The PDK used here is IHP SG13G2 with a modified .lib file: the timing, capacitance and power values were changed, while the .lef, .gds and wire RC files are unchanged. All results below are for the modified .lib, and differ from what the original PDK gives.

==> config.mk <==
export PLATFORM = ihp-sg13g2
export DESIGN_NAME = elevator_car_ctrl_flat
export DESIGN_NICKNAME = d
export VERILOG_FILES = /design/src/rtl/elevator_car_ctrl_if.sv /design/src/rtl/elevator_car_ctrl.sv /design/src/flat_wrapper.sv
export SDC_FILE = /design/constraint.sdc
export NUM_CORES = 1
export LEC_CHECK = 0
export ABC_CLOCK_PERIOD_IN_PS = 4980
export BUFFER_PORTS_ARGS = -buffer_cell sg13g2_buf_1
export CORE_ASPECT_RATIO = 1.25
export CORE_UTILIZATION = 55
export CTS_CLUSTER_SIZE = 8
export DETAILED_ROUTE_END_ITERATION = 8
export LIB_FILES = /design/modified/sg13g2_stdcell_typ_1p20V_25C.lib
export PLACE_DENSITY = 0.77
export RECOVER_POWER = 50
export SLEW_MARGIN = 10
export SYNTH_ARGS = -nofsm -noshare
export SYNTH_HDL_FRONTEND = slang
export SYNTH_SLANG_ARGS = --single-unit
export TNS_END_PERCENT = 20
==> constraint.sdc <==
create_clock -name clk -period 4.98 [get_ports clk]
set_input_delay 0.249 -clock clk [delete_from_list [all_inputs] [get_ports clk]]
set_output_delay 0.249 -clock clk [all_outputs]
set_load 0.02 [all_outputs]
==> src/rtl/elevator_car_ctrl_if.sv <==
// Bus between the elevator car controller and its surroundings.
// Signals:
//   enable     : 1 = car runs, 0 = car frozen (calls still latch)
//   floor_call : one-cycle call pulses, bit i requests floor i
//   level      : current floor of the car (0..3)
//   motor_up   : motor drive upwards
//   motor_down : motor drive downwards
//   door_open  : door is open
//   pending    : latched calls not yet served
//   sevenseg   : active-low {dp,g,f,e,d,c,b,a} showing level+1
// Modports: master drives enable/floor_call, slave is the controller.
interface elevator_car_ctrl_if;
    logic       enable;
    logic [3:0] floor_call;
    logic [1:0] level;
    logic       motor_up;
    logic       motor_down;
    logic       door_open;
    logic [3:0] pending;
    logic [7:0] sevenseg;

    modport master (
        output enable, floor_call,
        input  level, motor_up, motor_down, door_open, pending, sevenseg
    );

    modport slave (
        input  enable, floor_call,
        output level, motor_up, motor_down, door_open, pending, sevenseg
    );
endinterface

==> src/rtl/elevator_car_ctrl.sv <==
// Four-floor elevator car controller.
// The car idles until calls are pending, travels one floor per TRAVEL_CYCLES
// clocks in its current direction, stops at the first floor with a latched
// call and holds the door open for DOOR_CYCLES clocks.
// Ports:
//   clk   : system clock, rising edge
//   reset : synchronous active-high reset, priority over everything
//   bus   : elevator_car_ctrl_if.slave (enable, floor_call in; level,
//           motor_up, motor_down, door_open, pending, sevenseg out)
// All outputs are registered.
module elevator_car_ctrl #(
    parameter int TRAVEL_CYCLES = 8,
    parameter int DOOR_CYCLES   = 6
) (
    input  logic                clk,
    input  logic                reset,
    elevator_car_ctrl_if.slave  bus
);

    localparam int TW = $clog2(TRAVEL_CYCLES);
    localparam int DW = $clog2(DOOR_CYCLES);

    // Counters hold "cycles left after this one", so zero marks the last cycle.
    localparam logic [TW-1:0] TRAVEL_LOAD = TW'(TRAVEL_CYCLES - 1);
    localparam logic [DW-1:0] DOOR_LOAD   = DW'(DOOR_CYCLES - 1);
    // A call at the stopped floor counts its own cycle as the first of a
    // fresh DOOR_CYCLES-long opening, hence one less than a normal load.
    localparam logic [DW-1:0] DOOR_RELOAD = DW'(DOOR_CYCLES - 2);

    typedef enum logic [1:0] {
        IDLE      = 2'd0,
        MOVE_UP   = 2'd1,
        MOVE_DOWN = 2'd2,
        DOOR_OPEN = 2'd3
    } state_t;

    state_t        state_r, state_nxt_s;
    logic [1:0]    level_r, level_nxt_s;
    logic          dir_r, dir_nxt_s;          // 1 = up, 0 = down
    logic [3:0]    pending_r, pending_nxt_s;
    logic [TW-1:0] travel_cnt_r, travel_nxt_s;
    logic [DW-1:0] door_cnt_r, door_nxt_s;
    logic          motor_up_r, motor_down_r, door_open_r;
    logic [7:0]    sevenseg_r;

    logic [3:0]    here_s;
    logic [3:0]    pend_set_s;
    logic          call_here_s;
    logic          any_above_s, any_below_s;
    logic [1:0]    arrive_lvl_s;
    logic [3:0]    arrive_here_s;

    // Floors strictly above (up=1) or strictly below (up=0) the given floor.
    function automatic logic [3:0] ahead_mask(input logic [1:0] lvl, input logic up);
        logic [3:0] m;
        if (up) begin
            m = 4'b1110 << lvl;
        end else begin
            m = ~(4'b1111 << lvl);
        end
        return m;
    endfunction

    // Active-low digit "level+1", decimal point always dark.
    function automatic logic [7:0] seg_encode(input logic [1:0] lvl);
        logic [7:0] s;
        case (lvl)
            2'd0:    s = 8'hF9;
            2'd1:    s = 8'hA4;
            2'd2:    s = 8'hB0;
            2'd3:    s = 8'h99;
            default: s = 8'hFF;
        endcase
        return s;
    endfunction

    // Next-state, counter, direction and call-latch logic.
    always_comb begin
        state_nxt_s   = state_r;
        level_nxt_s   = level_r;
        dir_nxt_s     = dir_r;
        travel_nxt_s  = travel_cnt_r;
        door_nxt_s    = door_cnt_r;
        here_s        = 4'b0001 << level_r;
        call_here_s   = |(bus.floor_call & here_s);
        any_above_s   = |(pending_r & ahead_mask(level_r, 1'b1));
        any_below_s   = |(pending_r & ahead_mask(level_r, 1'b0));
        arrive_lvl_s  = level_r;
        arrive_here_s = here_s;

        // A stopped car answers a call to its own floor with the door instead
        // of latching it; calls latch even while the car is frozen.
        if ((state_r == IDLE) || (state_r == DOOR_OPEN)) begin
            pend_set_s = bus.floor_call & ~here_s;
        end else begin
            pend_set_s = bus.floor_call;
        end
        pending_nxt_s = pending_r | pend_set_s;

        if (bus.enable) begin
            case (state_r)
                IDLE: begin
                    if (call_here_s || (|(pending_r & here_s))) begin
                        state_nxt_s   = DOOR_OPEN;
                        door_nxt_s    = DOOR_LOAD;
                        pending_nxt_s = pending_nxt_s & ~here_s;
                    end else if (any_above_s && (dir_r || !any_below_s)) begin
                        state_nxt_s  = MOVE_UP;
                        dir_nxt_s    = 1'b1;
                        travel_nxt_s = TRAVEL_LOAD;
                    end else if (any_below_s) begin
                        state_nxt_s  = MOVE_DOWN;
                        dir_nxt_s    = 1'b0;
                        travel_nxt_s = TRAVEL_LOAD;
                    end else begin
                        state_nxt_s = IDLE;
                    end
                end
                MOVE_UP, MOVE_DOWN: begin
                    if (travel_cnt_r != {TW{1'b0}}) begin
                        travel_nxt_s = travel_cnt_r - {{(TW-1){1'b0}}, 1'b1};
                    end else if (((state_r == MOVE_UP) && (level_r == 2'd3)) ||
                                 ((state_r == MOVE_DOWN) && (level_r == 2'd0))) begin
                        // Shaft end: never drive past it.
                        state_nxt_s  = IDLE;
                        travel_nxt_s = TRAVEL_LOAD;
                    end else begin
                        if (state_r == MOVE_UP) begin
                            arrive_lvl_s = level_r + 2'd1;
                        end else begin
                            arrive_lvl_s = level_r - 2'd1;
                        end
                        arrive_here_s = 4'b0001 << arrive_lvl_s;
                        level_nxt_s   = arrive_lvl_s;
                        travel_nxt_s  = TRAVEL_LOAD;
                        // A call arriving on the arrival edge is served right away.
                        if (|((pending_r | bus.floor_call) & arrive_here_s)) begin
                            state_nxt_s   = DOOR_OPEN;
                            door_nxt_s    = DOOR_LOAD;
                            pending_nxt_s = pending_nxt_s & ~arrive_here_s;
                        end else if (|(pending_nxt_s & ahead_mask(arrive_lvl_s, dir_r))) begin
                            state_nxt_s = state_r;
                        end else begin
                            state_nxt_s = IDLE;
                        end
                    end
                end
                DOOR_OPEN: begin
                    if (call_here_s) begin
                        door_nxt_s = DOOR_RELOAD;
                    end else if (door_cnt_r != {DW{1'b0}}) begin
                        door_nxt_s = door_cnt_r - {{(DW-1){1'b0}}, 1'b1};
                    end else begin
                        state_nxt_s = IDLE;
                    end
                end
                default: begin
                    state_nxt_s = IDLE;
                end
            endcase
        end else begin
            state_nxt_s = state_r;
        end
    end

    // State, counters and registered outputs.
    always_ff @(posedge clk) begin
        if (reset) begin
            state_r      <= IDLE;
            level_r      <= 2'd0;
            dir_r        <= 1'b1;
            pending_r    <= 4'b0000;
            travel_cnt_r <= {TW{1'b0}};
            door_cnt_r   <= {DW{1'b0}};
            motor_up_r   <= 1'b0;
            motor_down_r <= 1'b0;
            door_open_r  <= 1'b0;
            sevenseg_r   <= 8'hF9;
        end else begin
            state_r      <= state_nxt_s;
            level_r      <= level_nxt_s;
            dir_r        <= dir_nxt_s;
            pending_r    <= pending_nxt_s;
            travel_cnt_r <= travel_nxt_s;
            door_cnt_r   <= door_nxt_s;
            motor_up_r   <= (state_nxt_s == MOVE_UP);
            motor_down_r <= (state_nxt_s == MOVE_DOWN);
            door_open_r  <= (state_nxt_s == DOOR_OPEN);
            sevenseg_r   <= seg_encode(level_nxt_s);
        end
    end

    assign bus.level      = level_r;
    assign bus.motor_up   = motor_up_r;
    assign bus.motor_down = motor_down_r;
    assign bus.door_open  = door_open_r;
    assign bus.pending    = pending_r;
    assign bus.sevenseg   = sevenseg_r;

endmodule

==> src/flat_wrapper.sv <==
// flat-port wrapper written by rule: the top's interface ports become plain ports
module elevator_car_ctrl_flat 
#(
    parameter int TRAVEL_CYCLES = 8,
    parameter int DOOR_CYCLES   = 6
)
  (clk, reset, bus_enable, bus_floor_call, bus_level, bus_motor_up, bus_motor_down, bus_door_open, bus_pending, bus_sevenseg);
  elevator_car_ctrl_if bus_i ();
  input  logic clk;
  input  logic reset;
  input wire logic [$bits(bus_i.enable)-1:0] bus_enable;
  input wire logic [$bits(bus_i.floor_call)-1:0] bus_floor_call;
  output wire logic [$bits(bus_i.level)-1:0] bus_level;
  output wire logic [$bits(bus_i.motor_up)-1:0] bus_motor_up;
  output wire logic [$bits(bus_i.motor_down)-1:0] bus_motor_down;
  output wire logic [$bits(bus_i.door_open)-1:0] bus_door_open;
  output wire logic [$bits(bus_i.pending)-1:0] bus_pending;
  output wire logic [$bits(bus_i.sevenseg)-1:0] bus_sevenseg;
  assign bus_i.enable = bus_enable;
  assign bus_i.floor_call = bus_floor_call;
  assign bus_level = bus_i.level;
  assign bus_motor_up = bus_i.motor_up;
  assign bus_motor_down = bus_i.motor_down;
  assign bus_door_open = bus_i.door_open;
  assign bus_pending = bus_i.pending;
  assign bus_sevenseg = bus_i.sevenseg;
  elevator_car_ctrl #(.TRAVEL_CYCLES(TRAVEL_CYCLES), .DOOR_CYCLES(DOOR_CYCLES)) u_core (.clk(clk), .reset(reset), .bus(bus_i));
endmodule
==> ihp-sg13g2_excerpts/config.mk <==
# Excerpt of ihp-sg13g2/config.mk
# A value set with ?= is a default, which the design's own settings replace.
export DONT_USE_CELLS += \
sg13g2_lgcp_1 \
sg13g2_sighold \
sg13g2_slgcp_1 \
sg13g2_dfrbp_2
export MIN_ROUTING_LAYER    ?= Metal2
export MAX_ROUTING_LAYER    ?= Metal5
==> ihp-sg13g2_excerpts/tech.lef <==
# Excerpt of ihp-sg13g2/lef/sg13g2_tech.lef
LAYER Metal1
  TYPE ROUTING ;
  DIRECTION HORIZONTAL ;
  PITCH 0.42 ;
  WIDTH 0.16 ;
END Metal1
LAYER Metal2
  TYPE ROUTING ;
  DIRECTION VERTICAL ;
  PITCH 0.48 ;
  WIDTH 0.20 ;
END Metal2
LAYER Metal3
  TYPE ROUTING ;
  DIRECTION HORIZONTAL ;
  PITCH 0.42 ;
  WIDTH 0.20 ;
END Metal3
LAYER Metal4
  TYPE ROUTING ;
  DIRECTION VERTICAL ;
  PITCH 0.48 ;
  WIDTH 0.20 ;
END Metal4
LAYER Metal5
  TYPE ROUTING ;
  DIRECTION HORIZONTAL ;
  PITCH 0.42 ;
  WIDTH 0.20 ;
END Metal5
# Excerpt of ihp-sg13g2/lef/sg13g2_stdcell.lef
SITE CoreSite
  CLASS CORE ;
  SIZE 0.48 BY 3.78 ;
END CoreSite
==> ihp-sg13g2_excerpts/setRC.tcl <==
# Excerpt of ihp-sg13g2/setRC.tcl
# Resistance in kohm and capacitance in pF, per um of wire. Final timing uses extracted values instead.
set_layer_rc -layer Metal2 -resistance 2.53519E-03 -capacitance 1.69121E-04
set_layer_rc -layer Metal3 -resistance 1.54329E-03 -capacitance 1.82832E-04
set_layer_rc -layer Metal4 -resistance 6.31424E-04 -capacitance 1.66454E-04
set_layer_rc -layer Metal5 -resistance 6.84051E-04 -capacitance 8.57431E-05
set_wire_rc -signal -resistance 2.07259E-03 -capacitance 1.73072E-04
set_wire_rc -clock -resistance 2.48603E-03 -capacitance 1.44812E-04
==> ihp-sg13g2_excerpts/modified/cells.lib <==
/* modified .lib (not the original values) */
/* Excerpt of the modified library that the flow read. It holds, for a selection of cell families,
   the type with the most instances after synthesis (run 1). Some cells of the worst setup path
   after synthesis (run 1) are included. Some of that path's arcs have their delay table, with only
   the index points near the path's slews and loads. Of an arc's conditions, only those that set its
   delay on the path are kept. The other tables are samples, cut to their first index points. Other
   cells, attributes and tables are omitted. */
/* /design/modified/sg13g2_stdcell_typ_1p20V_25C.lib (modified) */
library (sg13g2_stdcell_typ_1p20V_25C) {
  delay_model : table_lookup;
  capacitive_load_unit (1,pf);
  leakage_power_unit : "1pW";
  time_unit : "1ns";
  voltage_unit : "1V";
  input_threshold_pct_fall : 50;
  input_threshold_pct_rise : 50;
  nom_voltage : 1.2;
  output_threshold_pct_fall : 50;
  output_threshold_pct_rise : 50;
  slew_lower_threshold_pct_fall : 20;
  slew_lower_threshold_pct_rise : 20;
  slew_upper_threshold_pct_fall : 80;
  slew_upper_threshold_pct_rise : 80;
  power_lut_template (POWER_7x7ds1) {
    variable_1 : input_transition_time;
    variable_2 : total_output_net_capacitance;
  }
  lu_table_template (TIMING_DELAY_7x7ds1) {
    variable_1 : input_net_transition;
    variable_2 : total_output_net_capacitance;
  }
  power_lut_template (passive_POWER_7x1ds1) {
    variable_1 : input_transition_time;
  }
  cell (sg13g2_a21oi_1) {
    area : 9.072;
    cell_leakage_power : 120.201;
    pin (Y) {
      direction : "output";
      function : "!((A1*A2)+B1)";
      max_capacitance : 0.3;
      internal_power () {
        related_pin : "B1";
        rise_power (POWER_7x7ds1) {
          index_1 ("0.0186, 0.0966, 0.174");
          index_2 ("0.001, 0.0234");
          values ( \
            "0.00178587, 0.00214219", \
            "0.00173854, 0.00194401", \
            "0.00186117, 0.00188305" \
          );
        }
      }
    }
    pin (A1) {
      direction : "input";
      capacitance : 0.00349615;
    }
    pin (A2) {
      direction : "input";
      capacitance : 0.00353741;
    }
    pin (B1) {
      direction : "input";
      capacitance : 0.00333882;
    }
  }
  cell (sg13g2_a22oi_1) {
    area : 10.8486;
    pin (Y) {
      direction : "output";
      function : "!((A1*A2)+(B1*B2))";
      max_capacitance : 0.3;
      timing () {
        related_pin : "A1";
        timing_sense : negative_unate;
        timing_type : combinational;
        when : "(A2 * B1)";
        cell_rise (TIMING_DELAY_7x7ds1) {
          index_1 ("0.0186, 0.0966, 0.174");
          index_2 ("0.001, 0.0234, 0.039");
          values ( \
            "0.0546161, 0.187406, 0.278498", \
            "0.0828483, 0.221045, 0.312514", \
            "0.099637, 0.249045, 0.341333" \
          );
        }
      }
    }
    pin (A1) {
      direction : "input";
      capacitance : 0.00360019;
    }
    pin (A2) {
      direction : "input";
      capacitance : 0.003591;
    }
    pin (B1) {
      direction : "input";
      capacitance : 0.00352393;
    }
    pin (B2) {
      direction : "input";
      capacitance : 0.00349785;
    }
  }
  cell (sg13g2_and3_1) {
    area : 12.7008;
    cell_leakage_power : 174.528;
    pin (X) {
      direction : "output";
      function : "(A*B*C)";
      max_capacitance : 0.3;
      timing () {
        related_pin : "A";
        timing_sense : positive_unate;
        timing_type : combinational;
        cell_rise (TIMING_DELAY_7x7ds1) {
          index_1 ("0.0186, 0.0966");
          index_2 ("0.001, 0.0234");
          values ( \
            "0.0782133, 0.143992", \
            "0.105879, 0.172102" \
          );
        }
      }
    }
    pin (A) {
      direction : "input";
      capacitance : 0.00367679;
    }
    pin (B) {
      direction : "input";
      capacitance : 0.00364589;
    }
    pin (C) {
      direction : "input";
      capacitance : 0.0036576;
    }
  }
  cell (sg13g2_buf_1) {
    area : 7.2576;
    cell_leakage_power : 125.761;
    pin (X) {
      direction : "output";
      function : "A";
      max_capacitance : 0.3;
      timing () {
        related_pin : "A";
        timing_sense : positive_unate;
        timing_type : combinational;
        cell_rise (TIMING_DELAY_7x7ds1) {
          index_1 ("0.0186, 0.0966");
          index_2 ("0.001, 0.0234");
          values ( \
            "0.0745514, 0.172973", \
            "0.124461, 0.223842" \
          );
        }
      }
    }
    pin (A) {
      direction : "input";
      capacitance : 0.00307821;
    }
  }
  cell (sg13g2_dfrbpq_1) {
    area : 48.9888;
    cell_leakage_power : 530.937;
    pin (Q) {
      direction : "output";
      function : "IQ";
      max_capacitance : 0.3;
      timing () {
        related_pin : "CLK";
        timing_sense : non_unate;
        timing_type : rising_edge;
        cell_rise (TIMING_DELAY_7x7ds1) {
          index_1 ("0.0186, 0.0966, 0.174");
          index_2 ("0.001, 0.0234, 0.039, 0.0648");
          values ( \
            "0.231342, 0.327903, 0.392011, 0.498378", \
            "0.286947, 0.384359, 0.448638, 0.554476", \
            "0.324937, 0.42217, 0.486433, 0.592255" \
          );
        }
      }
    }
    pin (CLK) {
      direction : "input";
      capacitance : 0.00307434;
      internal_power () {
        rise_power (passive_POWER_7x1ds1) {
          index_1 ("0.0186, 0.0966");
          values ( \
            "0.0112677, 0.0108737" \
          );
        }
      }
    }
    pin (D) {
      direction : "input";
      capacitance : 0.00157578;
    }
    pin (RESET_B) {
      direction : "input";
      capacitance : 0.00564619;
    }
    ff (IQ,IQN) {
      clear : "RESET_B'";
      clocked_on : "CLK";
      next_state : "D";
    }
  }
  cell (sg13g2_inv_1) {
    area : 5.4432;
    cell_leakage_power : 69.3035;
    pin (Y) {
      direction : "output";
      function : "!(A)";
      max_capacitance : 0.3;
      timing () {
        related_pin : "A";
        timing_sense : negative_unate;
        timing_type : combinational;
        cell_rise (TIMING_DELAY_7x7ds1) {
          index_1 ("0.0186, 0.0966");
          index_2 ("0.001, 0.0234, 0.039");
          values ( \
            "0.0168631, 0.0696155, 0.105072", \
            "0.0326634, 0.104451, 0.14132" \
          );
        }
      }
    }
    pin (A) {
      direction : "input";
      capacitance : 0.00298215;
    }
  }
  cell (sg13g2_mux2_1) {
    area : 18.144;
    cell_leakage_power : 197.071;
    pin (X) {
      direction : "output";
      function : "(!S*A0)+(S*A1)";
      max_capacitance : 0.3;
    }
    pin (A0) {
      direction : "input";
      capacitance : 0.0030308;
    }
    pin (A1) {
      direction : "input";
      capacitance : 0.00314422;
    }
    pin (S) {
      direction : "input";
      capacitance : 0.00550484;
    }
  }
  cell (sg13g2_mux2_2) {
    area : 19.9584;
    pin (X) {
      direction : "output";
      function : "(!S*A0)+(S*A1)";
      max_capacitance : 0.6;
      timing () {
        related_pin : "S";
        timing_sense : negative_unate;
        timing_type : combinational;
        when : "(A0 * !A1)";
        cell_fall (TIMING_DELAY_7x7ds1) {
          index_1 ("0.174, 0.3294, 0.6408");
          index_2 ("0.001, 0.0468");
          values ( \
            "0.210332, 0.28741", \
            "0.240361, 0.317397", \
            "0.28419, 0.361081" \
          );
        }
      }
    }
    pin (A0) {
      direction : "input";
      capacitance : 0.00302157;
    }
    pin (A1) {
      direction : "input";
      capacitance : 0.00313404;
    }
    pin (S) {
      direction : "input";
      capacitance : 0.00549598;
    }
  }
  cell (sg13g2_nand2_1) {
    area : 7.2576;
    cell_leakage_power : 98.3072;
    pin (Y) {
      direction : "output";
      function : "!(A*B)";
      max_capacitance : 0.3;
      timing () {
        related_pin : "A";
        timing_sense : negative_unate;
        timing_type : combinational;
        cell_rise (TIMING_DELAY_7x7ds1) {
          index_1 ("0.0186, 0.0966, 0.174");
          index_2 ("0.001, 0.0234");
          values ( \
            "0.0186288, 0.0712254", \
            "0.0358386, 0.106201", \
            "0.044427, 0.133913" \
          );
        }
      }
    }
    pin (A) {
      direction : "input";
      capacitance : 0.00271277;
    }
    pin (B) {
      direction : "input";
      capacitance : 0.00279943;
    }
  }
  cell (sg13g2_nor2_1) {
    area : 7.2576;
    cell_leakage_power : 87.0697;
    pin (Y) {
      direction : "output";
      function : "!(A+B)";
      max_capacitance : 0.3;
    }
    pin (A) {
      direction : "input";
      capacitance : 0.00431777;
    }
    pin (B) {
      direction : "input";
      capacitance : 0.00414507;
    }
  }
  cell (sg13g2_nor2b_2) {
    area : 12.7008;
    pin (Y) {
      direction : "output";
      function : "!(A+!B_N)";
      max_capacitance : 0.6;
      timing () {
        related_pin : "B_N";
        timing_sense : positive_unate;
        timing_type : combinational;
        cell_rise (TIMING_DELAY_7x7ds1) {
          index_1 ("0.174, 0.3294, 0.6408");
          index_2 ("0.001, 0.0468");
          values ( \
            "0.202817, 0.397777", \
            "0.255821, 0.453068", \
            "0.329162, 0.532845" \
          );
        }
      }
    }
    pin (A) {
      direction : "input";
      capacitance : 0.00805374;
    }
    pin (B_N) {
      direction : "input";
      capacitance : 0.00380627;
    }
  }
  cell (sg13g2_o21ai_1) {
    area : 9.072;
    cell_leakage_power : 112.71;
    pin (Y) {
      direction : "output";
      function : "!((A1+A2)*B1)";
      max_capacitance : 0.3;
      timing () {
        related_pin : "A1";
        timing_sense : negative_unate;
        timing_type : combinational;
        cell_rise (TIMING_DELAY_7x7ds1) {
          index_1 ("0.0186, 0.0966");
          index_2 ("0.001, 0.0234");
          values ( \
            "0.0614942, 0.205737", \
            "0.0877204, 0.235549" \
          );
        }
      }
      internal_power () {
        related_pin : "B1";
        rise_power (POWER_7x7ds1) {
          index_1 ("0.0186, 0.0966");
          index_2 ("0.001, 0.0234");
          values ( \
            "0.00105295, 0.00137225", \
            "0.00095759, 0.0012255" \
          );
        }
      }
    }
    pin (A1) {
      direction : "input";
      capacitance : 0.00404586;
    }
    pin (A2) {
      direction : "input";
      capacitance : 0.00400872;
    }
    pin (B1) {
      direction : "input";
      capacitance : 0.00385156;
    }
  }
  cell (sg13g2_or2_1) {
    area : 9.072;
    cell_leakage_power : 139.023;
    pin (X) {
      direction : "output";
      function : "(A+B)";
      max_capacitance : 0.3;
      timing () {
        related_pin : "A";
        timing_sense : positive_unate;
        timing_type : combinational;
        cell_rise (TIMING_DELAY_7x7ds1) {
          index_1 ("0.0186, 0.0966");
          index_2 ("0.001, 0.0234");
          values ( \
            "0.054112, 0.117447", \
            "0.0897892, 0.153627" \
          );
        }
      }
    }
    pin (A) {
      direction : "input";
      capacitance : 0.00311063;
    }
    pin (B) {
      direction : "input";
      capacitance : 0.00289437;
    }
  }
  cell (sg13g2_tiehi) {
    area : 7.2576;
    cell_leakage_power : 60.3887;
    pin (L_HI) {
      direction : "output";
      function : "1";
    }
  }
  cell (sg13g2_xnor2_1) {
    area : 14.5152;
    cell_leakage_power : 206.453;
    pin (Y) {
      direction : "output";
      function : "!(A^B)";
      max_capacitance : 0.3;
      timing () {
        related_pin : "B";
        timing_sense : non_unate;
        timing_type : combinational;
        cell_rise (TIMING_DELAY_7x7ds1) {
          index_1 ("0.174, 0.3294, 0.6408");
          index_2 ("0.001, 0.0234");
          values ( \
            "0.107165, 0.288072", \
            "0.134789, 0.357073", \
            "0.172308, 0.462837" \
          );
        }
      }
    }
    pin (A) {
      direction : "input";
      capacitance : 0.00624019;
    }
    pin (B) {
      direction : "input";
      capacitance : 0.00564802;
    }
  }
}
(results with the modified .lib)
### The excerpt's cells in the synthesized netlist (run 1)

Cells by type
* o21ai_1: count 26, area of all instances 235.9 sq um
* dfrbpq_1: count 23, area of all instances 1126.7 sq um
* a21oi_1: count 21, area of all instances 190.5 sq um
* nor2_1: count 21, area of all instances 152.4 sq um
* nand2_1: count 14, area of all instances 101.6 sq um
* inv_1: count 12, area of all instances 65.3 sq um
* buf_1: count 11, area of all instances 79.8 sq um
* a22oi_1: count 8, area of all instances 86.8 sq um
* or2_1: count 7, area of all instances 63.5 sq um
* xnor2_1: count 4, area of all instances 58.1 sq um
* mux2_1: count 3, area of all instances 54.4 sq um
* and3_1: count 3, area of all instances 38.1 sq um
* mux2_2: count 1, area of all instances 20.0 sq um
* nor2b_2: count 1, area of all instances 12.7 sq um
* tiehi: count 1, area of all instances 7.3 sq um
* other types (18): count 74, area of all instances 823.7 sq um
* all cells: count 230, area of all instances 3116.8 sq um

### Worst setup path after synthesis (run 1), arc by arc

OpenSTA, ideal clock, no wires.

* path type: flip-flop to flip-flop
* launch clock arrival: 0.0000 ns

Arc by arc
* dfrbpq_1: timing arc CLK->Q, edges rise->rise, input slew 0.0000 ns, output load 0.0290 pF, arc delay 0.3376 ns
* nor2b_2: timing arc B_N->Y, edges rise->rise, input slew 0.1861 ns, output load 0.0269 pF, arc delay 0.3175 ns
* xnor2_1: timing arc B->Y, edges rise->rise, input slew 0.1979 ns, output load 0.0212 pF, arc delay 0.2803 ns
* mux2_2: timing arc S->X, edges rise->fall, input slew 0.2617 ns, output load 0.0098 pF, arc delay 0.2422 ns
* a21o_1: timing arc A1->X, edges fall->fall, input slew 0.0467 ns, output load 0.0036 pF, arc delay 0.1114 ns
* a22oi_1: timing arc A1->Y, edges fall->rise, input slew 0.0307 ns, output load 0.0221 pF, arc delay 0.1851 ns
* nor2b_1: timing arc B_N->Y, edges rise->rise, input slew 0.2244 ns, output load 0.0043 pF, arc delay 0.2234 ns
* nor3_1: timing arc B->Y, edges rise->fall, input slew 0.0940 ns, output load 0.0016 pF, arc delay 0.0806 ns

* arrival: 1.7780 ns
* data required time: 4.7702 ns
* slack: 2.9922 ns

(results with the modified .lib)
==> results.txt, run 1 <==
Counting along the longest clock path gives a buffer depth of 2. The first global-routing pass estimated 10,500 um of wire. The time the worst path needs with I/O delays and setup is 2550 ps.

The logs give 1,667 for the number of global-route vias before repair and 24 for the number of primary I/O pins. The chip width is 102 um, and the total congestion overflow after global routing is 0. TritonCTS built the clock tree. The tools report the iteration count of the initial detailed-routing pass as 4. Buffers placed on the I/O ports in this run total 21. The run gives 9 as the maximum number of pins on one net before global-route repair. sg13g2_dfrbpq_1 takes more of the synthesized area than any other cell.

The max-fanout violation count came out at 0. The run gives 33 as the number of distinct library cells after synthesis. Relative to the synthesized area, the layout overhead comes to 12.6%. The floorplan step defined a core boundary enclosing 5300 um2. Summing all multi-input logic gate instances after layout gives 1780 um2. After synthesis, the cell types taking the most area are sg13g2_dfrbpq_1 36%, sg13g2_o21ai_1 7.6%, sg13g2_a21oi_1 6.1%. For the final layout net count, the log shows 290. The root buffer cell chosen for the clock tree is sg13g2_buf_4.

For the global-route total usage across every layer, the log shows 7.74%. The register cell area after layout is 1130 um2. The run finished with clean final reports.

The detailed router finished its first iteration with 222 violations. The number of fill cells in the layout came out at 305. The final number of max-transition violations is 0, and the register bit total from synthesis is 23.

Setup total negative slack on the finished layout was measured at 0 ps. Summing over every cut layer, the via total after detailed routing is 1,800. The logs give 66.3% for the final core utilization and 5090 ps for the data required time of the critical path. Counting every sink on the clock net gives 23. The tools report the total number of yosys warnings as 1.

The DRC violation count after routing is 0, and the initial antenna violation count is 0. Path type of the worst min-delay path: input pin to flip-flop. Dividing the final minimum period by the clock period gives 51.2%. The number of H-tree branching levels is 2, and the post-cts gate resize count is 0. Measured along the y axis, the die boundary spans 119 um. Clock-pin slew was measured on the worst setup and hold paths at 80 ps. In this run the tightest slew margin relative to its limit is 72.7%. The tools report the critical path endpoint category as a flip-flop.

Leakage power: 0.126 uW. The placed wire-length estimate came out at 5240 um. After detailed routing, the total wire length is 6460 um.

The share of layout cells above drive strength 1 is 2.48%, and the die area is 12,200 um2. Dividing the detail-routed via count by the number of cells gives 6.38. The run gives 1.41 mV as the maximum vdd ir drop. Routability-driven placement finished with a final weighted congestion of 0.471. The power density normalized to cell area is 170 nW/um2.

The logs give 392 MHz for the achievable clock frequency and 0 for the hold buffer count at cts. The worst setup path is of the flip-flop to flip-flop kind. The data arrival time of the worst path was 2660 ps. For the pin with the worst max-slew slack, the measured transition is 683 ps. In this run the mean area of a mapped cell was 13.6 um2.

Setup repair after global routing left no endpoint under its margin. Share of the yosys chip area belonging to registers: 36.2%. Kind of launch point of the worst setup path: a flip-flop. Max-cap violations in this run came to 0. The clock latency reported for the late side of the worst-skew pair is 330 ps. The setup clock skew after layout is 17.0 ps, and the gate count of the mapped netlist is 230. The mapped netlist covers 3120 um2. The share of the synthesized area in the top cell type was 36.2%; the routed wire length per instance was 22.9 um.

The total clock buffers created by CTS is 5, and the total number of placement rows is 21. In this run the remaining antenna-violating nets after routing total 0. Count of antenna diodes in the layout: 0. The number of hold violations in the final report came out at 0.

The number of buffers inserted by post-CTS setup repair came out at 0. Of all nets on the critical path, the largest fanout is 8. For the starting density of the core, the log shows 58.9%. The number of tap instances came out at 0. The run gives 0 as the number of setup violations in the final report.
==> final timing paths <==
path                         from                     to  slack (ps)  cells past startpoint
min                         reset   u_core.door_cnt_r[1]         210                      2
max reg2reg   u_core.bus.level[0]  u_core.bus.motor_down        2430                      9
min reg2reg  u_core.door_cnt_r[1]   u_core.door_cnt_r[1]         440                      2
max           u_core.bus.level[0]  u_core.bus.motor_down        2430                      9
==> through the flow <==
step	hold slack (ps)	total power, uW	setup slack, ps	instance area [um2]	std cells
2_1_floorplan	390	471	2990	3280	253
3_3_place_gp	411	521	2550	3440	276
3_5_place_dp	420	524	2520	3440	276
4_1_cts	214	595	2470	3520	282
5_1_grt	218	629	2220	3510	282
6_report	207	595	2430	3510	282
==> cells in the mapped netlist, drive strengths merged <==
cell,instances
o21ai,26
nor2,21
mux2,4
or4,1
xnor2,4
a221oi,4
nor3,18
nor4,2
tiehi,1
a22oi,8
or3,1
mux4,2
dfrbpq,23
inv,12
and4,1
a21oi,21
and3,3
buf,15
nand2b,7
nor2b,5
nand3,13
nand2,14
tielo,1
and2,3
a21o,9
or2,7
nand3b,2
nand4,2
==> critical path, stage by stage, from the launching register on <==
cell and delay, ps:
sg13g2_dfrbpq_1 390, sg13g2_buf_1 350, sg13g2_buf_1 340, sg13g2_mux4_1 310
sg13g2_or2_1 150, sg13g2_mux2_1 130, sg13g2_a221oi_1 160, sg13g2_nor2b_1 260
sg13g2_nand3_1 120, sg13g2_nor3_1 130
==> flip-flops by register name, indices dropped and copies added, names as in the netlist <==
signal / cells
u_core.bus.door_open: 1
u_core.travel_cnt_r: 3
u_core.bus.motor_up: 1
u_core.bus.pending: 4
u_core.bus.motor_down: 1
u_core.door_cnt_r: 3
u_core.dir_r: 1
u_core.bus.sevenseg: 5
u_core.state_r: 2
u_core.bus.level: 2
==> power by group <==
group	switching, uW	internal [uW]
Combinational	148	67.0
Clock	48.0	26.3
Sequential	19.2	286
==> area by class of cell <==
type / count / share of cell area (%)
inverter: 12 / 1.86
tie: 25 / 5.17
sequential: 23 / 32.1
timing repair buffer: 38 / 7.86
multi-input combinational: 178 / 50.7
clock buffer: 6 / 2.27
==> per-layer routing <==
| metal | GRT usage (%) | up-vias | wire (um) |
|---|---|---|---|
| Metal5 | 0 | - | 0 |
| Metal4 | 0.658 | 0 | 636 |
| Metal3 | 9.37 | 110 | 2410 |
| Metal2 | 23.2 | 778 | 3420 |
| Metal1 | - | 912 | - |
==> kinds of logic after synthesis <==
| kind of cell | Yosys count | share of synthesized area, % |
|---|---|---|
| XOR/XNOR | 4 | 1.86 |
| flip-flops | 23 | 36.2 |
| AND/OR/NAND/NOR | 100 | 28.7 |
| other | 2 | 0.466 |
| AO/OA/AOI/OAI | 68 | 22.0 |
| multiplexers | 6 | 4.83 |
| buffers and inverters | 27 | 6.00 |
==> cells in the final DEF, fill, tap and decap left out, types with 2 or more instances in the layout <==
master | Yosys | final
sg13g2_a21o_1 | 9 | 9
sg13g2_a21oi_1 | 21 | 21
sg13g2_a221oi_1 | 4 | 4
sg13g2_a22oi_1 | 8 | 8
sg13g2_and2_1 | 3 | 3
sg13g2_and3_1 | 3 | 3
sg13g2_buf_1 | 11 | 39
sg13g2_buf_4 | 1 | 5
sg13g2_dfrbpq_1 | 23 | 23
sg13g2_inv_1 | 12 | 12
sg13g2_mux2_1 | 3 | 3
sg13g2_mux4_1 | 2 | 2
sg13g2_nand2_1 | 14 | 14
sg13g2_nand2b_1 | 7 | 7
sg13g2_nand3_1 | 13 | 13
sg13g2_nand3b_1 | 2 | 2
sg13g2_nand4_1 | 2 | 2
sg13g2_nor2_1 | 21 | 21
sg13g2_nor2b_1 | 4 | 4
sg13g2_nor3_1 | 17 | 18
sg13g2_nor4_1 | 2 | 2
sg13g2_o21ai_1 | 26 | 26
sg13g2_or2_1 | 7 | 7
sg13g2_tiehi | 1 | 24
sg13g2_xnor2_1 | 4 | 4
Power figures use the tool's default switching activity.
==> inputs of run 2 (changes only) <==
--- a/config.mk
+++ b/config.mk
@@ -5,14 +5,14 @@
 export SDC_FILE = /design/constraint.sdc
 export NUM_CORES = 1
 export LEC_CHECK = 0
-export ABC_CLOCK_PERIOD_IN_PS = 4980
+export ABC_CLOCK_PERIOD_IN_PS = 2250
 export BUFFER_PORTS_ARGS = -buffer_cell sg13g2_buf_1
 export CORE_ASPECT_RATIO = 1.25
-export CORE_UTILIZATION = 55
+export CORE_UTILIZATION = 53
 export CTS_CLUSTER_SIZE = 8
 export DETAILED_ROUTE_END_ITERATION = 8
 export LIB_FILES = /design/modified/sg13g2_stdcell_typ_1p20V_25C.lib
-export PLACE_DENSITY = 0.77
+export PLACE_DENSITY = 0.78
 export RECOVER_POWER = 50
 export SLEW_MARGIN = 10
 export SYNTH_ARGS = -nofsm -noshare
==> constraint.sdc (replaced) <==
create_clock -name clk -period 2.25 [get_ports clk]
set_input_delay 0.1125 -clock clk [delete_from_list [all_inputs] [get_ports clk]]
set_output_delay 0.1125 -clock clk [all_outputs]
set_load 0.02 [all_outputs]
(results with the modified .lib)
==> run 2 against run 1 <==
Register-to-register slack worse by 2300 ps. Highest routed layer is now Metal5. Critical path type unchanged. Count of clock-buffer cells in the layout did not move. Critical path depth shrank 1. Sequential share of layout area down 0.65 points. Sequential cell count stayed put. Worst hold slack got worse by 89 ps. Clock power up 120%. Total power grew 120%. Final area grew 2.2%. Maximum frequency grew 20%. Core utilization is 3.0 points lower.
==> results.txt, run 2 (same netlist as run 1, synthesis figures left out) <==
The most common cell after layout, fill and taps aside was sg13g2_buf_1. The total vias in the final route came out at 1,841 (+2.3%). The DRC violation count after routing is 0 (unchanged). The post-CTS clock slew at the launch and capture registers of the worst setup and hold paths is 80 ps (about the same).

The flow ran to the end, and the final reports show no timing, DRC or antenna violations. The final layout net count came out at 297 (+2.4%). Number of primary I/O pins: 24 (unchanged). The routed wire length per instance was 22.5 um (-1.9%); the initial antenna violation count was 0 (unchanged). For the number of global-route vias before repair, the log shows 1,812 (+8.7%). The flip-flop count of the largest register, all copies and words added was 5 (unchanged); the time the worst path needs with I/O delays and setup was 2120 ps (-426 ps). The tools report the starting density of the core as 55.0% (-3.9 points). TritonCTS built the clock tree.

The ratio of final minimum period to clock period came out at 94.4% (+43 points). Master cell of the clock root buffer: sg13g2_buf_4. Number of DRC markers after the initial detailed-route iteration: 169 (-24%).

The relative area change from synthesis to final layout was 15.1%; the total number of placement rows was 22 (+4.8%). The total negative setup slack was 0 ps (unchanged); the clock net sink count was 23 (unchanged). The max-fanout violation count was 0 (unchanged); the number of buffers inserted by post-CTS setup repair was 0 (unchanged).

The power density normalized to cell area is 369 nW/um2 (+120%). For the achievable clock frequency, the log shows 471 MHz (+20%). The tools report the first-pass GRT wire length as 10,700 um (+2.3%). The transition time of the tightest slew-check pin was 396 ps (-288 ps).

Critical-path maximum fanout: 7 (-1). The leakage power came out at 0.151 uW (+20%). The die area is 12,500 um2 (+2.6%), and the maximum number of pins on one net before global-route repair is 9 (unchanged). The logs give 2.26 mV (+61%) for the maximum vdd ir drop and 0 (unchanged) for the number of hold violations in the final report. Leaving out fill and tap cells, the most frequent cells in the layout are 42 x sg13g2_buf_1, 26 x sg13g2_o21ai_1, 24 x sg13g2_tiehi. The data arrival time of the worst path was 2260 ps (-400 ps); the number of vias per cell was 6.37 (-0.20%). The y dimension of the die came out at 121 um (+1.3%). Clock latency reported for the late side of the worst-skew pair: 320 ps (about the same). In this run the critical register-to-register path is captured at u_core.bus.pending[2]. The count of antenna diodes in the layout was 0 (unchanged); the number of port buffers was 21 (unchanged).

The number of setup violations in the final report was 0 (unchanged). The path type of the worst min-delay path is input pin to flip-flop. The worst setup path is captured at a flip-flop. The logs give 84.2% (+11 points) for the relative slew slack and 130 ps (-2300 ps) for the reg2reg setup slack. The tools report the total congestion overflow after global routing as 0 (unchanged). The total clock buffers created by CTS is 5 (unchanged), and the final number of max-transition violations is 0 (unchanged). The number of H-tree branching levels is 2 (unchanged). For the overall routed net length, the log shows 6490 um (+0.51%).

Worst setup path startpoint: u_core.state_r[1]. Total chip power: 1320 uW (+120%). The startpoint of the worst register-to-register path is u_core.state_r[1]. The chip width works out to 104 um (+1.2%). The hold-critical path depth came out at 3 (+1). For the iteration count of the initial detailed-routing pass, the log shows 4 (unchanged). The placed wire-length estimate came out at 5210 um (-0.62%). The run gives 0.478 (+1.4%) as the final RePlAce weighted congestion. Hold-critical path endpoint: u_core.bus.pending[2].

Setup repair after global routing left no endpoint under its margin. Number of cells traversed by the worst register-to-register path: 8 (-1). For the hold buffer count at cts, the log shows 0 (unchanged). The tools report the final core utilization as 63.3% (-3.0 points). The global-route total usage across every layer was 7.83% (+0.091 points). The startpoint identified for the worst hold timing path is bus_floor_call[2]. The setup path with the least slack is of type flip-flop to flip-flop.

The share of layout cells above drive strength 1 is 4.84% (+2.4 points). The run gives 0 (unchanged) as the number of tap instances. The worst setup path is launched from a flip-flop. The data required time of the critical path is 2380 ps (-2710 ps). The tools report the placeable core region as 5670 um2 (+7.0%).

The logs give 0 (unchanged) for the max capacitance violation total and 0 (unchanged) for the count of nets left with antenna violations after detail routing. Setup clock skew after layout: 13.4 ps (-3.60 ps). The maximum count of clock buffers along a single path was 2 (unchanged).
run 2: cell types whose count changed in the layout (fill, tap and decap cells not counted), sizes merged:
cell and change:
buf +7
run 2: worst max-delay path by stage:
stage,endpoint,slack [ps],cells after the start
2_1_floorplan,u_core.door_cnt_r[0],260,7
3_5_place_dp,u_core.travel_cnt_r[1],220,8
3_3_place_gp,u_core.bus.motor_down,220,9
6_report,u_core.bus.pending[2],130,8
5_1_grt,u_core.bus.pending[2],5,8
4_1_cts,u_core.bus.motor_down,160,9
run 2: repair_timing:
item / in CTS / in global routing
endpoints found under the setup margin: 0 / 4
endpoints found under the hold margin: 0 / 0
resized for setup: 0 / 4
run 2: critical path, stage by stage, from the launching register on:
cell,delay [ps]
sg13g2_dfrbpq_1,430
sg13g2_buf_1,320
sg13g2_buf_1,250
sg13g2_buf_1,280
sg13g2_nor2_1,150
sg13g2_a21oi_1,130
sg13g2_a22oi_1,120
sg13g2_nor2_1,150
sg13g2_nor3_1,110
run 2: cell type report:
class | instances | area, um2
clock buffer | 6 | 79.8
tie | 25 | 181
timing repair buffer | 45 | 334
sequential | 23 | 1130
multi-input combinational | 178 | 1800
fill | 314 | 2080
inverter | 12 | 65.3
run 2: per-stage QoR:
step	cell area [um2]	instances	hold WS (ps)	worst slack (ps)
2_1_floorplan	3280	253	286	262
3_3_place_gp	3500	283	407	217
3_5_place_dp	3500	283	415	221
4_1_cts	3580	289	109	157
5_1_grt	3590	289	114	5.48
6_report	3590	289	118	125
run 2: power by group:
group          internal [uW]  total, uW  switching [uW]
registers                634        683            48.6
clock network           58.1        160             102
logic                    155        481             326
total                    847       1320             476
run 2: routing by layer:
metal / vias to the layer above / track usage, % / wire length (um)
Metal5: - / 0 / 25
Metal2: 797 / 22.1 / 3350
Metal1: 927 / - / -
Metal3: 114 / 10.4 / 2480
Metal4: 3 / 0.645 / 646
==> inputs of run 3 (changes only) <==
--- a/config.mk
+++ b/config.mk
@@ -8,11 +8,11 @@
 export ABC_CLOCK_PERIOD_IN_PS = 2250
 export BUFFER_PORTS_ARGS = -buffer_cell sg13g2_buf_1
 export CORE_ASPECT_RATIO = 1.25
-export CORE_UTILIZATION = 53
+export CORE_UTILIZATION = 38
 export CTS_CLUSTER_SIZE = 8
 export DETAILED_ROUTE_END_ITERATION = 8
+export GPL_TIMING_DRIVEN = 0
 export LIB_FILES = /design/modified/sg13g2_stdcell_typ_1p20V_25C.lib
-export PLACE_DENSITY = 0.78
 export RECOVER_POWER = 50
 export SLEW_MARGIN = 10
 export SYNTH_ARGS = -nofsm -noshare
(results with the modified .lib)
==> run 3 against run 2 <==
Die area increased by 26%. Critical path depth increased by 1. Maximum frequency about the same. Via count increased by 2.7%. Routed wire length increased by 6.9%. Core utilization decreased by 16 points. Worst hold slack got worse by 31 ps. Total power increased by 2.6%. Sequential cell count unchanged. Sequential share of layout area decreased by 1.1 points. Clock power about the same. Setup slack improved by 2.1 ps. Largest power group unchanged.
==> results.txt, run 3 (same netlist as run 1, synthesis figures left out) <==
The tools report the total number of placement rows as 26 (+18%). On the critical path the largest part of the delay comes from buffers and inverters. The post-place instance area was 3520 um2 (+0.78%); the placeable core region was 7930 um2 (+40%). Critical path endpoint category: a flip-flop. The ratio of final minimum period to clock period came out at 94.4% (about the same).

Number of tap instances: 0 (unchanged). By instance count, the cell type seen most on the critical path is sg13g2_nor3_1. The reg2reg setup slack was 130 ps (about the same); the max capacitance violation total was 0 (unchanged). The logs give 3730 um2 (+4.0%) for the cell area after layout and 170 (+0.59%) for the number of DRC markers after the initial detailed-route iteration. The transition time of the tightest slew-check pin is 531 ps (+136 ps), and the chip width is 116 um (+12%). The count of nets left with antenna violations after detail routing is 0 (unchanged), and the total negative setup slack is 0 ps (unchanged). STA classifies the critical path startpoint as a flip-flop.

The max-fanout violation count was 0 (unchanged). The routed wire length per instance came out at 23.1 um (+2.7%). The number of port buffers is 20 (-4.8%).

The y dimension of the die works out to 136 um (+13%). Number of H-tree branching levels: 2 (unchanged). For the cell count after placement, the log shows 286 (+1.1%). The hold buffer count at cts came out at 0 (unchanged).

The run gives 0 (unchanged) as the final number of max-transition violations. The placed wire-length estimate was 5470 um (+5.1%); the register cell area after layout was 1130 um2 (+0.32%). The number of cells on the critical path is 9 (+1), and the clock latency reported for the late side of the worst-skew pair is 330 ps (about the same). The critical path's largest stage delay came out at 320 ps (-110 ps).

Leakage power: 0.283 uW (+88%). The total vias in the final route came out at 1,890 (+2.7%). The logs give 309 (+4.0%) for the final layout net count and 16.0 ps (+2.60 ps) for the setup clock skew after layout. The buffer and inverter count on the worst path is 3 (unchanged).

Compared with the post-synthesis result, the final layout area differs by 19.7%. The number of global-route vias before repair is 1,744 (-3.8%). The logs give 0 (unchanged) for the number of setup violations in the final report and 2 (unchanged) for the maximum count of clock buffers along a single path.

For the total congestion overflow after global routing, the log shows 0 (unchanged). Maximum vdd ir drop: 2.97 mV (+32%). In this run the critical register-to-register path is captured at u_core.door_cnt_r[2]. The number of cells traversed by the worst register-to-register path came out at 9 (+1).

The time the worst path needs with I/O delays and setup was 2120 ps (-2.06 ps); the share of layout cells above drive strength 1 was 8.31% (+3.5 points). The final RePlAce weighted congestion was 0.468 (-2.1%); the first-pass GRT wire length was 11,100 um (+3.3%). The post-CTS clock slew at the launch and capture registers of the worst setup and hold paths is 90 ps (about the same). Path type of the worst min-delay path: input pin to flip-flop. The run gives 0 (unchanged) as the number of hold violations in the final report.

The worst setup path is of the flip-flop to flip-flop kind. In this run the most critical hold path is launched from reset. The run gives 508 (+62%) as the number of fill cells in the layout. The tools report the iteration count of the initial detailed-routing pass as 4 (unchanged).

The library cells used most frequently in the layout, excluding fill and tap cells, are 49 x sg13g2_buf_1, 26 x sg13g2_o21ai_1, 24 x sg13g2_tiehi. The run gives 39.3% (-16 points) as the starting density of the core. The data required time of the critical path is 2380 ps (about the same). The final core utilization is 47.1% (-16 points), and the post-route worst setup slack is 127 ps (+2.06 ps). Most common cell after layout, fill and taps aside: sg13g2_buf_1.

The number of vias per cell came out at 6.28 (-1.4%). The tools report the clock net sink count as 23 (unchanged). The logs give 6.28% (-1.6 points) for the global-route total usage across every layer and 6950 um (+6.9%) for the overall routed net length. The tools report the pre-CTS worst setup slack as -218 ps (-439 ps). Hold-critical path depth: 2 (-1). The startpoint identified for the worst register-to-register timing path is u_core.bus.level[0].

The tools report the data arrival time of the worst path as 2260 ps (about the same). For the maximum number of pins on one net before global-route repair, the log shows 9 (unchanged). The count of antenna diodes in the layout came out at 0 (unchanged). TritonCTS built the clock tree. For the achievable clock frequency, the log shows 471 MHz (about the same). Traced cell by cell, the critical path runs through buf_4 > buf_8 > mux4_1 > nor3_1 > nor3_1 > a22oi_1 > buf_1 > o21ai_1 > a21oi_1. CTS placed an instance of sg13g2_buf_4 at the clock tree root. The tools report the total clock buffers created by CTS as 5 (unchanged). The flow ran to the end, and the final reports show no timing, DRC or antenna violations. The power density normalized to cell area came out at 364 nW/um2 (-1.3%).

The flip-flop count of the largest register, all copies and words added is 5 (unchanged), and the number of non-filler instances in the completed layout is 301 (+4.2%). The logs give 0 (unchanged) for the DRC violation count after routing and 0 (unchanged) for the initial antenna violation count. Number of primary I/O pins: 24 (unchanged). The area occupied by multi-input gates is 1820 um2 (+1.0%). The critical-path maximum fanout was 8 (+1).

The relative slew slack was 78.8% (-5.4 points); the die area was 15,800 um2 (+26%). The worst hold path terminates at u_core.bus.motor_down. The slowest stage of the critical path is the sg13g2_dfrbpq_2 cell.
[run 3: cell count changes in the layout (fill, tap and decap cells not counted), sizes merged]
cell / before / now
buf: 51 / 63
[run 3: worst max path at each step]
stage	from	end	slack, ps
finish	u_core.bus.level[0]	u_core.door_cnt_r[2]	130
global route	u_core.bus.level[1]	u_core.bus.motor_up	-20
CTS	u_core.state_r[1]	u_core.bus.sevenseg[2]	20
detailed placement	u_core.bus.level[1]	u_core.bus.motor_down	-220
global placement	u_core.state_r[0]	u_core.bus.motor_down	-30
floorplan	u_core.state_r[0]	u_core.door_cnt_r[0]	260
[run 3: timing repair]
item,4_1_cts,5_1_grt
endpoints found under the setup margin,13,12
setup buffers,2,7
gates resized for setup,10,6
pin swaps,1,5
[run 3: layer usage]
layer   wire [um]  vias to the layer above  part of all wire [%]  GRT usage, %
Metal5         20                        -                  0.29             0
Metal2       3600                      849                    52          18.2
Metal3       2780                       89                    40          8.50
Metal1          -                      950                     -             -
Metal4        548                        2                   7.9             0
[run 3: power breakdown]
group	switching [uW]	internal (uW)	total, uW
sequential	41.3	635	677
clock	103	58.1	162
combinational	350	169	519
[run 3: cell type report]
class | instances | area share (%)
sequential | 23 | 30.3
timing repair buffer | 42 | 8.95
buffer | 15 | 3.26
clock buffer | 6 | 2.14
inverter | 12 | 1.75
multi-input combinational | 178 | 48.7
tie | 25 | 4.86
[run 3: through the flow]
step                      hold WS (ps)  power [uW]
final                             86.8        1360
after global routing              73.6        1450
after CTS                         65.5        1350
after detailed placement           416        1170
after global placement             416        1160
after floorplan                    286        1040
[run 3: worst register-to-register path, stage delays in order, from the launching register on]
cell	delay [ps]
sg13g2_dfrbpq_2	320
sg13g2_buf_4	170
sg13g2_buf_8	150
sg13g2_mux4_1	300
sg13g2_nor3_1	260
sg13g2_nor3_1	120
sg13g2_a22oi_1	260
sg13g2_buf_1	210
sg13g2_o21ai_1	60
sg13g2_a21oi_1	70
